<file path="src/rtl/neuron_state_seq_if.sv">
// Handshake and datapath bundle between a neuron_state_seq, its controller,
// the v_equation block and the spike consumer.
interface neuron_state_seq_if #(
  parameter int TICK_W = 16
);
  logic                     step;
  logic signed [10:0]       I_in;
  logic signed [31:0]       veq_v;
  logic signed [31:0]       veq_u;
  logic signed [10:0]       veq_I;
  logic signed [31:0]       veq_v_out;
  logic                     veq_spike;
  logic                     busy;
  logic                     done;
  logic                     spike_valid;
  logic                     spike_ready;
  logic        [TICK_W-1:0] spike_time;
  logic signed [31:0]       v_state;
  logic signed [31:0]       u_state;

  modport master (
    output step, I_in, veq_v_out, veq_spike, spike_ready,
    input  veq_v, veq_u, veq_I, busy, done, spike_valid, spike_time, v_state, u_state
  );

  modport slave (
    input  step, I_in, veq_v_out, veq_spike, spike_ready,
    output veq_v, veq_u, veq_I, busy, done, spike_valid, spike_time, v_state, u_state
  );
endinterface

</file>
<file path="src/rtl/neuron_state_seq.sv">
// Izhikevich per-neuron state sequencer around a combinational v_equation.
// Optional feature: define SPIKE_COUNT_EN to add a saturating spike_count output.
module neuron_state_seq #(
  parameter int V_INIT  = -650,
  parameter int U_INIT  = -130,
  parameter int D       = 80,
  parameter int A_SHIFT = 6,
  parameter int B_SHIFT = 2,
  parameter int TICK_W  = 16
) (
  input  logic               clk,
  input  logic               rst,
`ifdef SPIKE_COUNT_EN
  output logic [15:0]        spike_count,
`endif
  neuron_state_seq_if.slave  bus
);

  localparam logic signed [31:0] V_RST = 32'(V_INIT);
  localparam logic signed [31:0] U_RST = 32'(U_INIT);
  localparam logic signed [31:0] D_INC = 32'(D);

  typedef enum logic [1:0] {IDLE, EVAL, UPDATE, EMIT} state_t;

  state_t state, state_nxt;

  logic signed [31:0] v_reg, u_reg;
  logic signed [10:0] I_reg;
  logic signed [31:0] v_new_p1;
  logic               spk_p1;
  logic [TICK_W-1:0]  tick;
  logic [TICK_W-1:0]  spike_time_r;
  logic               done_r;
  logic               spike_valid_r;
  logic               accept;
  logic               handshake;
  logic               busy_c;

  // Recovery relaxation toward b*v; both shifts floor toward -inf.
  function automatic logic signed [31:0] u_decay(input logic signed [31:0] v,
                                                 input logic signed [31:0] u);
    logic signed [31:0] diff;
    diff = (v >>> B_SHIFT) - u;
    return u + (diff >>> A_SHIFT);
  endfunction

  function automatic logic signed [31:0] u_bump(input logic signed [31:0] u);
    return u + D_INC;
  endfunction

  // A step coinciding with the done pulse is dropped, not just one while busy.
  assign accept    = (state == IDLE) && bus.step && !done_r;
  assign handshake = (state == EMIT) && bus.spike_ready;

  always_comb begin
    state_nxt = state;
    busy_c    = 1'b1;
    case (state)
      IDLE: begin
        busy_c = 1'b0;
        if (accept) state_nxt = EVAL;
      end
      EVAL:    state_nxt = UPDATE;
      UPDATE:  state_nxt = spk_p1 ? EMIT : IDLE;
      EMIT:    if (bus.spike_ready) state_nxt = IDLE;
      default: state_nxt = IDLE;
    endcase
  end

  always_ff @(posedge clk) begin
    if (rst) state <= IDLE;
    else     state <= state_nxt;
  end

  // EVAL -> p1: capture v_equation result; only read in UPDATE, so no reset needed.
  always_ff @(posedge clk) begin
    if (state == EVAL) begin
      v_new_p1 <= bus.veq_v_out;
      spk_p1   <= bus.veq_spike;
    end
  end

  // UPDATE: commit v/u, advance the tick, raise the event or retire.
  always_ff @(posedge clk) begin
    if (rst) begin
      v_reg         <= V_RST;
      u_reg         <= U_RST;
      I_reg         <= '0;
      tick          <= '0;
      done_r        <= 1'b0;
      spike_valid_r <= 1'b0;
      spike_time_r  <= '0;
    end else begin
      done_r <= 1'b0;
      if (accept) I_reg <= bus.I_in;
      if (state == UPDATE) begin
        v_reg <= v_new_p1;
        u_reg <= spk_p1 ? u_bump(u_reg) : u_decay(v_reg, u_reg);
        tick  <= tick + 1'b1;
        if (spk_p1) begin
          spike_time_r  <= tick;
          spike_valid_r <= 1'b1;
        end else begin
          done_r <= 1'b1;
        end
      end
      if (handshake) begin
        spike_valid_r <= 1'b0;
        done_r        <= 1'b1;
      end
    end
  end

`ifdef SPIKE_COUNT_EN
  always_ff @(posedge clk) begin
    if (rst)                                   spike_count <= '0;
    else if (handshake && spike_count != '1)   spike_count <= spike_count + 16'd1;
  end
`endif

  assign bus.veq_v       = v_reg;
  assign bus.veq_u       = u_reg;
  assign bus.veq_I       = I_reg;
  assign bus.v_state     = v_reg;
  assign bus.u_state     = u_reg;
  assign bus.busy        = busy_c;
  assign bus.done        = done_r;
  assign bus.spike_valid = spike_valid_r;
  assign bus.spike_time  = spike_time_r;

endmodule

</file>
<file path="src/flat_wrapper.sv">
// flat-port wrapper written by rule: the top's interface ports become plain ports
module neuron_state_seq_flat 
#(
  parameter int V_INIT  = -650,
  parameter int U_INIT  = -130,
  parameter int D       = 80,
  parameter int A_SHIFT = 6,
  parameter int B_SHIFT = 2,
  parameter int TICK_W  = 16
)
  (clk, rst, bus_step, bus_I_in, bus_veq_v_out, bus_veq_spike, bus_spike_ready, bus_veq_v, bus_veq_u, bus_veq_I, bus_busy, bus_done, bus_spike_valid, bus_spike_time, bus_v_state, bus_u_state);
  neuron_state_seq_if #(.TICK_W(TICK_W)) bus_i ();
  input  logic clk;
  input  logic rst;
  input wire logic [$bits(bus_i.step)-1:0] bus_step;
  input wire logic [$bits(bus_i.I_in)-1:0] bus_I_in;
  input wire logic [$bits(bus_i.veq_v_out)-1:0] bus_veq_v_out;
  input wire logic [$bits(bus_i.veq_spike)-1:0] bus_veq_spike;
  input wire logic [$bits(bus_i.spike_ready)-1:0] bus_spike_ready;
  output wire logic [$bits(bus_i.veq_v)-1:0] bus_veq_v;
  output wire logic [$bits(bus_i.veq_u)-1:0] bus_veq_u;
  output wire logic [$bits(bus_i.veq_I)-1:0] bus_veq_I;
  output wire logic [$bits(bus_i.busy)-1:0] bus_busy;
  output wire logic [$bits(bus_i.done)-1:0] bus_done;
  output wire logic [$bits(bus_i.spike_valid)-1:0] bus_spike_valid;
  output wire logic [$bits(bus_i.spike_time)-1:0] bus_spike_time;
  output wire logic [$bits(bus_i.v_state)-1:0] bus_v_state;
  output wire logic [$bits(bus_i.u_state)-1:0] bus_u_state;
  assign bus_i.step = bus_step;
  assign bus_i.I_in = bus_I_in;
  assign bus_i.veq_v_out = bus_veq_v_out;
  assign bus_i.veq_spike = bus_veq_spike;
  assign bus_i.spike_ready = bus_spike_ready;
  assign bus_veq_v = bus_i.veq_v;
  assign bus_veq_u = bus_i.veq_u;
  assign bus_veq_I = bus_i.veq_I;
  assign bus_busy = bus_i.busy;
  assign bus_done = bus_i.done;
  assign bus_spike_valid = bus_i.spike_valid;
  assign bus_spike_time = bus_i.spike_time;
  assign bus_v_state = bus_i.v_state;
  assign bus_u_state = bus_i.u_state;
  neuron_state_seq #(.V_INIT(V_INIT), .U_INIT(U_INIT), .D(D), .A_SHIFT(A_SHIFT), .B_SHIFT(B_SHIFT), .TICK_W(TICK_W)) u_core (.clk(clk), .rst(rst), .bus(bus_i));
endmodule
</file>
<file path="config.mk">
export PLATFORM = asap7
export DESIGN_NAME = neuron_state_seq_flat
export DESIGN_NICKNAME = d
export VERILOG_FILES = /design/src/rtl/neuron_state_seq_if.sv /design/src/rtl/neuron_state_seq.sv /design/src/flat_wrapper.sv
export SDC_FILE = /design/constraint.sdc
export NUM_CORES = 1
export LEC_CHECK = 0
export BUFFER_PORTS_ARGS = -buffer_cell BUFx3_ASAP7_75t_R
export CAP_MARGIN = 0
export CORE_MARGIN = 3
export CORE_UTILIZATION = 64
export CORNER = WC
export DETAILED_ROUTE_END_ITERATION = 8
export PLACE_DENSITY = 0.95
export SLEW_MARGIN = 20
export SYNTH_ARGS = -nofsm -noshare
export SYNTH_HDL_FRONTEND = slang
export SYNTH_SLANG_ARGS = --single-unit
</file>
<file path="constraint.sdc">
# times in ps, capacitances in fF
create_clock -name clk -period 2010 [get_ports clk]
set_input_delay 100.5 -clock clk [delete_from_list [all_inputs] [get_ports clk]]
set_output_delay 100.5 -clock clk [all_outputs]
set_load 5 [all_outputs]
</file>
* Word-level counts from Yosys, hierarchy flattened *
Index checks and enable logic that the tools add are counted.

storage, ports and cells
  ROM bits = 0
  input port bits = 48
  memories kept = 0
  flip-flop bits (word level) = 144
  bits in latches = 0
  RAM bits = 0

cells by class
  $lt $le $gt $ge = 0
  mux-type cells = 9
  bitwise logic cells = 0
  reduce and logical (&&, ||, !) cells = 8
  shift-type cells = 0
  multiply operators = 0
  divide/modulo/power cells = 0
  add/subtract/negate cells = 4
  eq/ne operators = 5

operators with widths
  kind                                           number
  adder 32 x 26 -> 32 bit                        1
  adder 32 x 8 -> 32 bit, second input constant  1
  2-to-1 mux 32 bit                              1
  subtractor 30 x 32 -> 32 bit                   1
  adder 16 x 1 -> 16 bit, second input constant  1
  case mux 2 bit (4 select lines)                1
  2-to-1 mux 2 bit                               3
  == test 2 bit, second input constant           2
  2-to-1 mux 1 bit                               4
  AND reduction 2 bit                            2
  logical AND 1 bit                              3
  == test 2 x 1 -> 1 bit, second input constant  1
  zero test 2 bit                                1
  != test 2 x 1 -> 1 bit, second input constant  1
  != test 2 bit, second input constant           1
  OR reduction 2 bit                             1
  zero test 1 bit                                1

* Depth between registers and ports, before layout *
Gate-level depths: netlist of the first run.

  depth after elaboration = 5
  mapped depth = 21
  mapped depth without buffers = 17

* Worst setup path after synthesis of the first run *
OpenSTA, ideal clock, no wires.

  kind = flip-flop to flip-flop
  start = register u_core.u_reg[4] (netlist: u_core.bus.u_state[4])
  end = register u_core.u_reg[30] (netlist: u_core.bus.u_state[30])
  slack = 1042.7 ps
  arrival = 940.0 ps
  setup time = 27.3 ps
  cell stages (with the launch flop) = 18
  data required time = 1982.7 ps
  buffers on the path = 2
  cells stage by stage = DFFHQNx1 -> BUFx3 -> OA21x2 -> OR5x1 -> OR3x1 -> OR3x1 -> OR3x1 -> OR3x1 -> OR3x1 -> OR3x1 -> OR4x1 -> OR3x1 -> OR2x2 -> OR3x1 -> INVx1 -> OR5x1 -> OA211x2 -> BUFx3

on the way
  cells in the longest elaborated chain, start to end = 3
  elaborated cells on any way between the ends = 4
  those cells by class = add/sub: 3; mux: 1

RTL lines
  item                          RTL line                text
  start, declared               neuron_state_seq.sv:27  logic signed [31:0] v_reg, u_reg;
  start signal, assigned        neuron_state_seq.sv:98  u_reg <= spk_p1 ? u_bump(u_reg) : u_decay(v_reg, u_reg);
  subtractor 30 x 32 -> 32 bit  neuron_state_seq.sv:43  diff = (v >>> B_SHIFT) - u;
  adder 32 x 26 -> 32 bit       neuron_state_seq.sv:44  return u + (diff >>> A_SHIFT);
  2-to-1 mux 32 bit *           neuron_state_seq.sv:98

Mark *: on every way between the ends. The rest lies on a longest branch, timed or not.
A chain may end at the register's enable or synchronous reset.

* Final worst setup path of the first run *
  start = register u_core.u_reg[5] (netlist: u_core.bus.u_state[5])
  end = register u_core.u_reg[30] (netlist: u_core.bus.u_state[30])

Same word-level chain as after synthesis.

==> impl_metrics.tcl, run 1 <==
set metrics [dict create \
    post_cts_resized 0 \
    syn_to_final_growth_pct 11.0 \
    fillCellCount 1228 \
    r2r_slack_ps 969 \
    numCtsBuffers 17 \
    syn_area_um2 181 \
    crit_top_cell "OR3x1" \
    synth_top_area_share_pct 23.2 \
    grt_usage_pct 10.8 \
    slew_headroom_pct 29.1 \
    cts.reportedPaths.clkPinSlew_ps 28 \
    dieArea_um2 520 \
    multi_input_area_um2 120 \
    grt_max_degree 40 \
    wire_per_inst_um 2.82 \
    drt_iter0_markers 438 \
    io_buffers 205 \
    viasPerCell 8.43 \
    synth_top_cell_by_area "DFFHQNx1" \
    outcome "finished clean" \
    top_usage_layer "M3" \
    power_mw 0.589 \
    diodes 0 \
    fmaxAchievable_mhz 961 \
    rows 61 \
    fin_tns_setup_ps 0 \
    start_kind "flip-flop" \
    cp_slowest_cell "DFFHQNx1" \
    synth_ff_type "DFFHQNx1" \
    p_per_area_mw_per_mm2 2940 \
    regArea_um2 42.0 \
    maxCapViolations 0 \
    period_needed_ps 1041 \
    wirelength_mm 5.02 \
    cp.required_ps 2114 \
    gp_congestion 0.610 \
    cts_tree "done" \
    avgSynthCellArea_um2 0.116 \
    crit_type "reg -> reg" \
    async_flop_share_pct 0 \
    crit_buf_inv 1 \
    clk_latency_ps 131 \
    globalRoutem4Util_pct 5.38 \
    wl_m3_mm 2.46 \
    route.m4.wl_um 876 \
    nNetsFinal 1695 \
    grt_pass1_wl_mm 7.33 \
    clockBufferDepth 2 \
    skew_ps 14.2 \
    die_w_um 22.8 \
    synth_seq_cells 144 \
    cellLeakagePower_nw 2650 \
    endpoint_kind "flip-flop" \
    finalHoldViolCount 0 \
    fin_crit_sh_pct 51.8 \
    hpwlAfterDp_mm 3.84 \
    ctsHtreeMaxLevel 4 \
    ys_types 37 \
    initial_core_util_pct 65.5 \
    irDropWorstVdd_v 0.00143 \
    synth_nets 1605 \
    report.final.slew_viol_count 0 \
    max_stage_delay_ps 131 \
    gr-usage-m2_pct 21.8 \
    setup_viol 0 \
    route.detailed.drc 0 \
    ios 206 \
    path_cells "OA21x2, OR5x1, OR3x1, OR3x1, OR3x1, OR3x1, OR3x1, OR3x1, OR4x1, OR3x1, OR2x2, OR3x1, INVx1, OR5x1, OA211x2" \
    grt-ovfl-total 0 \
    die_h_um 22.8 \
    final_antenna_net_count 0 \
    synth_cells 1556 \
    worst_pin_slew_ps 227 \
    ys_warn_count 1 \
    first_pass_iters 4 \
    clock_sinks 144 \
    rsz0062_at_grt "false" \
    ys_top_cells_by_area "DFFHQNx1 23%, AO21x1 8.6%, XNOR2x2 8.3%" \
    crit_fanout 10 \
    cts_root_buffer "BUFx4" \
    gr-usage-m3_pct 22.5 \
    grt_pass1_vias 13100 \
    hold_class "in -> reg" \
    crit_family "simple AND/OR/NAND/NOR gates" \
    via_count 15000 \
    cp.arrival_ps 1145 \
    fp.coreArea_um2 276 \
    yosysSeqAreaShare_pct 23.2 \
    m2_length_mm 1.47 \
    drive_gt1_share_pct 40.4 \
]
-- area by class of cell --
| type | instances | area share (%) |
|---|---|---|
| inverters | 129 | 2.83 |
| repair buffers | 250 | 10.7 |
| clock buffers | 17 | 1.68 |
| multi-input cells | 1104 | 59.8 |
| well taps | 122 | 1.77 |
| flip-flops and latches | 144 | 21.0 |
| clock inverters | 15 | 2.20 |
-- path summary, 6_finish.rpt --
kind | startpoint | end | cells past startpoint
setup / recovery | u_core.bus.u_state[5]$_SDFFE_PP1P_ | u_core.bus.u_state[30]$_SDFFE_PP1P_ | 15
hold / removal | bus_veq_v_out[14] | u_core.v_new_p1[14]$_DFFE_PP_ | 2
setup reg to reg | u_core.bus.u_state[5]$_SDFFE_PP1P_ | u_core.bus.u_state[30]$_SDFFE_PP1P_ | 15
hold reg to reg | u_core.v_new_p1[29]$_DFFE_PP_ | u_core.bus.v_state[29]$_SDFFE_PP1P_ | 2
-- routing by layer --
metal  vias to the layer above  share of wire [%]
M7                           -                  0
M6                           0               0.18
M5                           9                4.0
M4                         249                 17
M3                        1488                 49
M2                        7788                 29
M1                        5478                  -
-- report_power, final --
group	leakage [nW]	switching, mW	internal, mW	total, mW
Sequential	432	0.0141	0.0837	0.0982
Clock	109	0.0370	0.0332	0.0704
Combinational	2110	0.213	0.206	0.421
Total	2650	0.264	0.323	0.589
-- placed cells by master (no fill, tap or decap), types with 7 or more instances in the layout --
cell,netlist,routed
AND2x2,94,94
AND3x1,54,54
AND4x1,33,33
AO211x2,8,8
AO21x1,178,178
AO221x1,18,18
AO22x1,22,22
AO32x1,17,17
AOI211x1,10,10
AOI21x1,26,26
BUFx10,0,17
BUFx2,176,41
BUFx3,3,205
DFFHQNx1,144,142
INVx1,129,127
MAJx2,13,13
NAND2x1,163,163
NAND3x1,14,14
NOR2x1,61,61
OA211x2,61,61
OA21x2,42,42
OA31x2,9,9
OAI21x1,33,33
OR2x2,29,29
OR3x1,45,45
OR4x1,22,22
OR5x1,7,7
XNOR2x2,93,93
XOR2x2,22,22
-- kinds of logic (layout without fill, tap and decap cells) --
group / after synthesis / count (layout) / synth area share (%)
AND/OR/NAND/NOR: 532 / 532 / 27.2
flip-flops: 144 / 144 / 23.2
XOR/XNOR: 115 / 115 / 10.2
AO/OA/AOI/OAI: 443 / 443 / 27.9
adder cells (fa/ha/maj): 14 / 14 / 1.06
buffers and inverters: 308 / 411 / 10.4
-- per-stage QoR --
stage	cell area, µm²	utilization, %	hold slack (ps)	worst slack [ps]	cells
after CTS	198	72.0	0.0757	990	1756
after global placement	190	68.8	105	1017	1713
after floorplan	181	-	102	1043	1556
after detailed placement	190	68.9	106	997	1715
after global routing	200	72.7	1.58	957	1781
final	200	72.7	4.83	969	1781
-- synth_stat cells (all sizes together) (8+ instances only) --
cell / instances
BUF: 179
AO21: 178
NAND2: 163
DFFHQN: 144
INV: 129
AND2: 94
XNOR2: 93
NOR2: 61
OA211: 61
AND3: 54
OR3: 45
OA21: 42
AND4: 33
OAI21: 33
OR2: 29
AOI21: 26
AO22: 22
OR4: 22
XOR2: 22
AO221: 18
AO32: 17
NAND3: 14
MAJ: 13
AOI211: 10
OA31: 9
AO211: 8
-- state kept, by name, summed over array words and instances (netlist names) --
signal / cells
u_core.bus.u_state: 32
u_core.v_new_p1: 32
u_core.spk_p1: 1
u_core.state: 2
u_core.tick: 16
u_core.bus.v_state: 32
u_core.bus.veq_I: 11
u_core.bus.spike_time: 16
u_core.bus.spike_valid: 1
u_core.bus.done: 1
-- timing repair --
action	CTS	global route
hold endpoints to repair	9	23
setup buffers	0	0
hold buffers	9	23
(Power assumes the default switching activity.)
==> run 2: changes to the inputs <==
CORE_UTILIZATION = 59   (was 64)
PLACE_DENSITY = 0.93   (was 0.95)
clock period = 1019 ps   (was 2010 ps; I/O delays follow)
==> run 2 against run 1 <==
Net effect:
- core utilization down 3.1 points
- non-clock buffer count rose by 92
- combinational power increased by 100%
- hold slack better by 1.9 ps
- clock-buffer cell count increased by 4
- critical endpoint unchanged
- sequential share of layout area is 0.61 points lower
- die area is 6.2% higher
- critical path depth increased by 1
==> impl_metrics.tcl, run 2 (synthesized netlist as in run 1, its figures left out) <==
set metrics [dict create \
    io_buffers 205 \
    fmaxAchievable_mhz 1020 \
    drive_gt1_share_pct 43.5 \
    post_cts.repair.setup_buffers 0 \
    clockBufferDepth 2 \
    nNetsFinal 1787 \
    cp.required_ps 1138 \
    start_kind "flip-flop" \
    p_per_area_mw_per_mm2 5720 \
    dp_slack_ps 59.5 \
    final_cell_mix "208 x BUFx3, 178 x AO21x1, 163 x NAND2x1" \
    irDropWorstVdd_v 0.00264 \
    grt_pass1_wl_mm 7.68 \
    cp.arrival_ps 1097 \
    die_h_um 23.5 \
    r2r_slack_ps 41 \
    fin_area_um2 206 \
    cellLeakagePower_nw 2780 \
    route.detailed.drc 0 \
    hold_class "in -> reg" \
    numCtsBuffers 17 \
    hpwlAfterDp_mm 3.98 \
    viasPerCell 8.19 \
    gp_congestion 0.608 \
    fillCellCount 1291 \
    grt_pass1_vias 13800 \
    clk_latency_ps 128 \
    dieArea_um2 552 \
    worst_pin_slew_ps 245 \
    cts_root_buffer "BUFx4" \
    fin_tns_setup_ps 0 \
    finalNonFillerCells 1877 \
    die_w_um 23.5 \
    reg2reg_from "u_core.bus.u_state[4]$_SDFFE_PP1P_" \
    r2r_end "u_core.bus.u_state[30]$_SDFFE_PP1P_" \
    crit_type "reg -> reg" \
    cts.reportedPaths.clkPinSlew_ps 26 \
    setup_viol 0 \
    cts_tree "done" \
    fp.coreArea_um2 297 \
    grt_usage_pct 10.8 \
    endpoint_kind "flip-flop" \
    slew_headroom_pct 23.5 \
    ios 206 \
    diodes 0 \
    initial_core_util_pct 60.9 \
    first_pass_iters 4 \
    finalWorstSetupSlack_ps 40.9 \
    reg2reg_depth 16 \
    wirelength_mm 5.16 \
    post_cts_resized 0 \
    skew_ps 8.66 \
    ctsHtreeMaxLevel 4 \
    outcome "finished clean" \
    fin_crit_sh_pct 96.0 \
    syn_to_final_growth_pct 14.3 \
    hold_end "u_core.v_new_p1[28]$_DFFE_PP_" \
    grt_max_degree 49 \
    via_count 15400 \
    power_mw 1.18 \
    drt_iter0_markers 520 \
    dp_cells 1752 \
    maxCapViolations 0 \
    rsz0062_at_grt "false" \
    layout_commonest_cell "BUFx3" \
    hold_start "bus_veq_v_out[28]" \
    clock_sinks 144 \
    whs_ps 6.70 \
    period_needed_ps 978 \
    final_antenna_net_count 0 \
    post-route-util_pct 69.6 \
    dpl-instance-area_um2 193 \
    grt-ovfl-total 0 \
    report.final.slew_viol_count 0 \
    rows 63 \
    holdPathStages 4 \
    wire_per_inst_um 2.75 \
    crit_fanout 10 \
    finalHoldViolCount 0 \
    hold_buffers 90 \
]
run 2: cell types whose count changed in the layout (fill, tap and decap cells not counted), sizes merged:
| cell | delta |
|---|---|
| BUF | +96 |
| CKINVDC | -7 |
| INV | +3 |
run 2: critical path, stage by stage (launching register included):
cell,delay (ps)
DFFHQNx1,84
BUFx3,48
XNOR2x2,62
OA211x2,53
OA31x2,57
AOI211x1,78
OA31x2,92
AO21x1,35
AND4x1,70
AND2x2,49
AND3x1,44
AO222x2,39
AO21x1,45
AOI21x1,29
AND5x1,49
OR5x1,71
OA211x2,58
run 2: worst max path at each step:
stage	startpoint	endpoint	cells past startpoint
2_1_floorplan	u_core.bus.u_state[4]$_SDFFE_PP1P_	u_core.bus.u_state[30]$_SDFFE_PP1P_	17
3_3_place_gp	u_core.bus.u_state[4]$_SDFFE_PP1P_	u_core.bus.u_state[30]$_SDFFE_PP1P_	16
3_5_place_dp	u_core.bus.u_state[4]$_SDFFE_PP1P_	u_core.bus.u_state[30]$_SDFFE_PP1P_	16
4_1_cts	u_core.bus.u_state[4]$_SDFFE_PP1P_	u_core.bus.u_state[30]$_SDFFE_PP1P_	16
5_1_grt	u_core.bus.u_state[4]$_SDFFE_PP1P_	u_core.bus.u_state[30]$_SDFFE_PP1P_	16
6_report	u_core.bus.u_state[4]$_SDFFE_PP1P_	u_core.bus.u_state[30]$_SDFFE_PP1P_	16
run 2: power by group:
group          internal (mW)  total, mW  switching (mW)
Clock                 0.0865      0.147          0.0608
Sequential             0.165      0.186          0.0205
Combinational          0.412      0.848           0.434
Total                  0.663       1.18           0.515
run 2: layer usage:
layer	global-route usage [%]	wire, µm
M4	5.41	932
M5	3.11	226
M6	0	16
M3	22.2	2520
M2	21.5	1470
M7	0	0
run 2: area by class of cell:
| cell class | instances | area (µm²) | share of cell area (%) |
|---|---|---|---|
| multi-input cells | 1104 | 120 | 58.1 |
| clock buffers | 21 | 4.88 | 2.37 |
| clock inverters | 11 | 2.16 | 1.04 |
| well taps | 126 | 3.67 | 1.78 |
| inverters | 129 | 5.67 | 2.75 |
| flip-flops and latches | 144 | 42.0 | 20.3 |
| repair buffers | 342 | 28.2 | 13.6 |
==> run 3: changes to the inputs <==
PLACE_DENSITY = 0.9   (was 0.93)
==> run 3 against run 2 <==
Net effect:
- first-iteration DRC count fell by 16%
- critical path depth shrank 1
- worst setup slack got worse by 14 ps
==> impl_metrics.tcl, run 3 (synthesized netlist as in run 1, its figures left out) <==
set metrics [dict create \
    viasPerCell 8.16 \
    fin_crit_sh_pct 97.4 \
    clk_latency_ps 133 \
    initial_core_util_pct 60.9 \
    dp_cells 1749 \
    p_per_area_mw_per_mm2 5650 \
    diodes 0 \
    fillCellCount 1288 \
    whs_ps 3.96 \
    cp.required_ps 1138 \
    hpwlAfterDp_mm 3.96 \
    grt_pass1_vias 13900 \
    skew_ps 15.0 \
    finalWorstSetupSlack_ps 26.5 \
    ios 206 \
    first_pass_iters 6 \
    period_needed_ps 993 \
    hold_class "in -> reg" \
    report.final.slew_viol_count 0 \
    layout_commonest_cell "BUFx3" \
    cp.arrival_ps 1112 \
    max_stage_delay_ps 135 \
    route.m4.wl_um 890 \
    wl_m3_mm 2.54 \
    crit_type "reg -> reg" \
    slew_headroom_pct 22.4 \
    finalHoldViolCount 0 \
    cts.reportedPaths.clkPinSlew_ps 30 \
    ctsHtreeMaxLevel 4 \
    wire_per_inst_um 2.78 \
    fp.coreArea_um2 297 \
    cts_root_buffer "BUFx4" \
    path_cells "XNOR2x2, AND2x2, AO32x1, AO221x1, NAND2x1, AND2x2, XNOR2x2, XNOR2x2, AND2x2, AO222x2, AO21x1, AOI21x1, NOR3x1, OR5x1, OA211x2" \
    outcome "finished clean" \
    rows 63 \
    wirelength_mm 5.26 \
    io_buffers 205 \
    grt_usage_pct 10.9 \
    post-route-util_pct 70.3 \
    die_h_um 23.5 \
    endpoint_kind "flip-flop" \
    clockBufferDepth 2 \
    grt_pass1_wl_mm 7.77 \
    grt-ovfl-total 0 \
    clock_sinks 144 \
    setup_viol 0 \
    route.detailed.drc 0 \
    cp_slowest_cell "DFFHQNx1" \
    dieArea_um2 552 \
    rsz0062_at_grt "false" \
    post_cts_resized 0 \
    die_w_um 23.5 \
    cellLeakagePower_nw 2790 \
    gp_congestion 0.606 \
    grt_max_degree 51 \
    crit_buf_inv 0 \
    final_antenna_net_count 0 \
    irDropWorstVdd_v 0.00226 \
    crit_fanout 10 \
    finalNonFillerCells 1889 \
    dp_slack_ps 61.1 \
    numCtsBuffers 17 \
    via_count 15400 \
    drt_iter0_markers 437 \
    crit_family "compound AO/OA/AOI/OAI gates" \
    cts_tree "done" \
    fin_tns_setup_ps 0 \
    nNetsFinal 1799 \
    m2_length_mm 1.58 \
    final_cell_mix "206 x BUFx3, 178 x AO21x1, 163 x NAND2x1" \
    drive_gt1_share_pct 43.9 \
    start_kind "flip-flop" \
    fmaxAchievable_mhz 1010 \
    maxCapViolations 0 \
    syn_to_final_growth_pct 15.5 \
    worst_pin_slew_ps 248 \
]
[run 3: tightest hold or removal path, cell delays in order]
cell and delay (ps):
BUFx2 24, BUFx3 25, BUFx2 26, AO21x1 32
[run 3: final cells by class]
| cell class | instances | area [µm²] | share of cell area, % |
|---|---|---|---|
| multi-input combinational | 1104 | 120 | 57.5 |
| sequential | 144 | 42.0 | 20.1 |
| timing repair buffer | 354 | 29.2 | 14.0 |
| inverter | 129 | 5.67 | 2.72 |
| clock inverter | 14 | 4.26 | 2.04 |
| clock buffer | 18 | 3.81 | 1.82 |
| tap | 126 | 3.67 | 1.76 |
[run 3: final timing paths]
kind                                  startpoint                             endpoint  slack (ps)  depth (start not counted)
min reg2reg        u_core.v_new_p1[15]$_DFFE_PP_  u_core.bus.v_state[15]$_SDFFE_PP1P_         100                          2
max reg2reg  u_core.bus.u_state[10]$_SDFFE_PP1P_  u_core.bus.u_state[30]$_SDFFE_PP1P_          26                         15
min                             bus_veq_v_out[3]         u_core.v_new_p1[3]$_DFFE_PP_           4                          4
max          u_core.bus.u_state[10]$_SDFFE_PP1P_  u_core.bus.u_state[30]$_SDFFE_PP1P_          26                         15
[run 3: stage by stage]
step                instance area [µm²]  power [mW]
finish                              209        1.18
global route                        209        1.21
CTS                                 208        1.17
detailed placement                  192        1.02
global placement                    192        1.01
floorplan                           181       0.919
[run 3: power breakdown]
group | internal [mW] | total, mW | switching (mW)
sequential | 0.165 | 0.186 | 0.0204
clock | 0.0727 | 0.144 | 0.0708
combinational | 0.413 | 0.849 | 0.433
[run 3: timing repair]
action,in CTS,in global routing
hold buffers,99,7
setup buffers,0,0
hold endpoints to repair,51,7
[run 3: layer usage]
layer  GRT usage [%]  share of wire (%)
M2              22.1                 30
M4              4.98                 17
M6                 0                  0
M5              3.17                4.7
M7                 0                  0
M3              22.5                 48
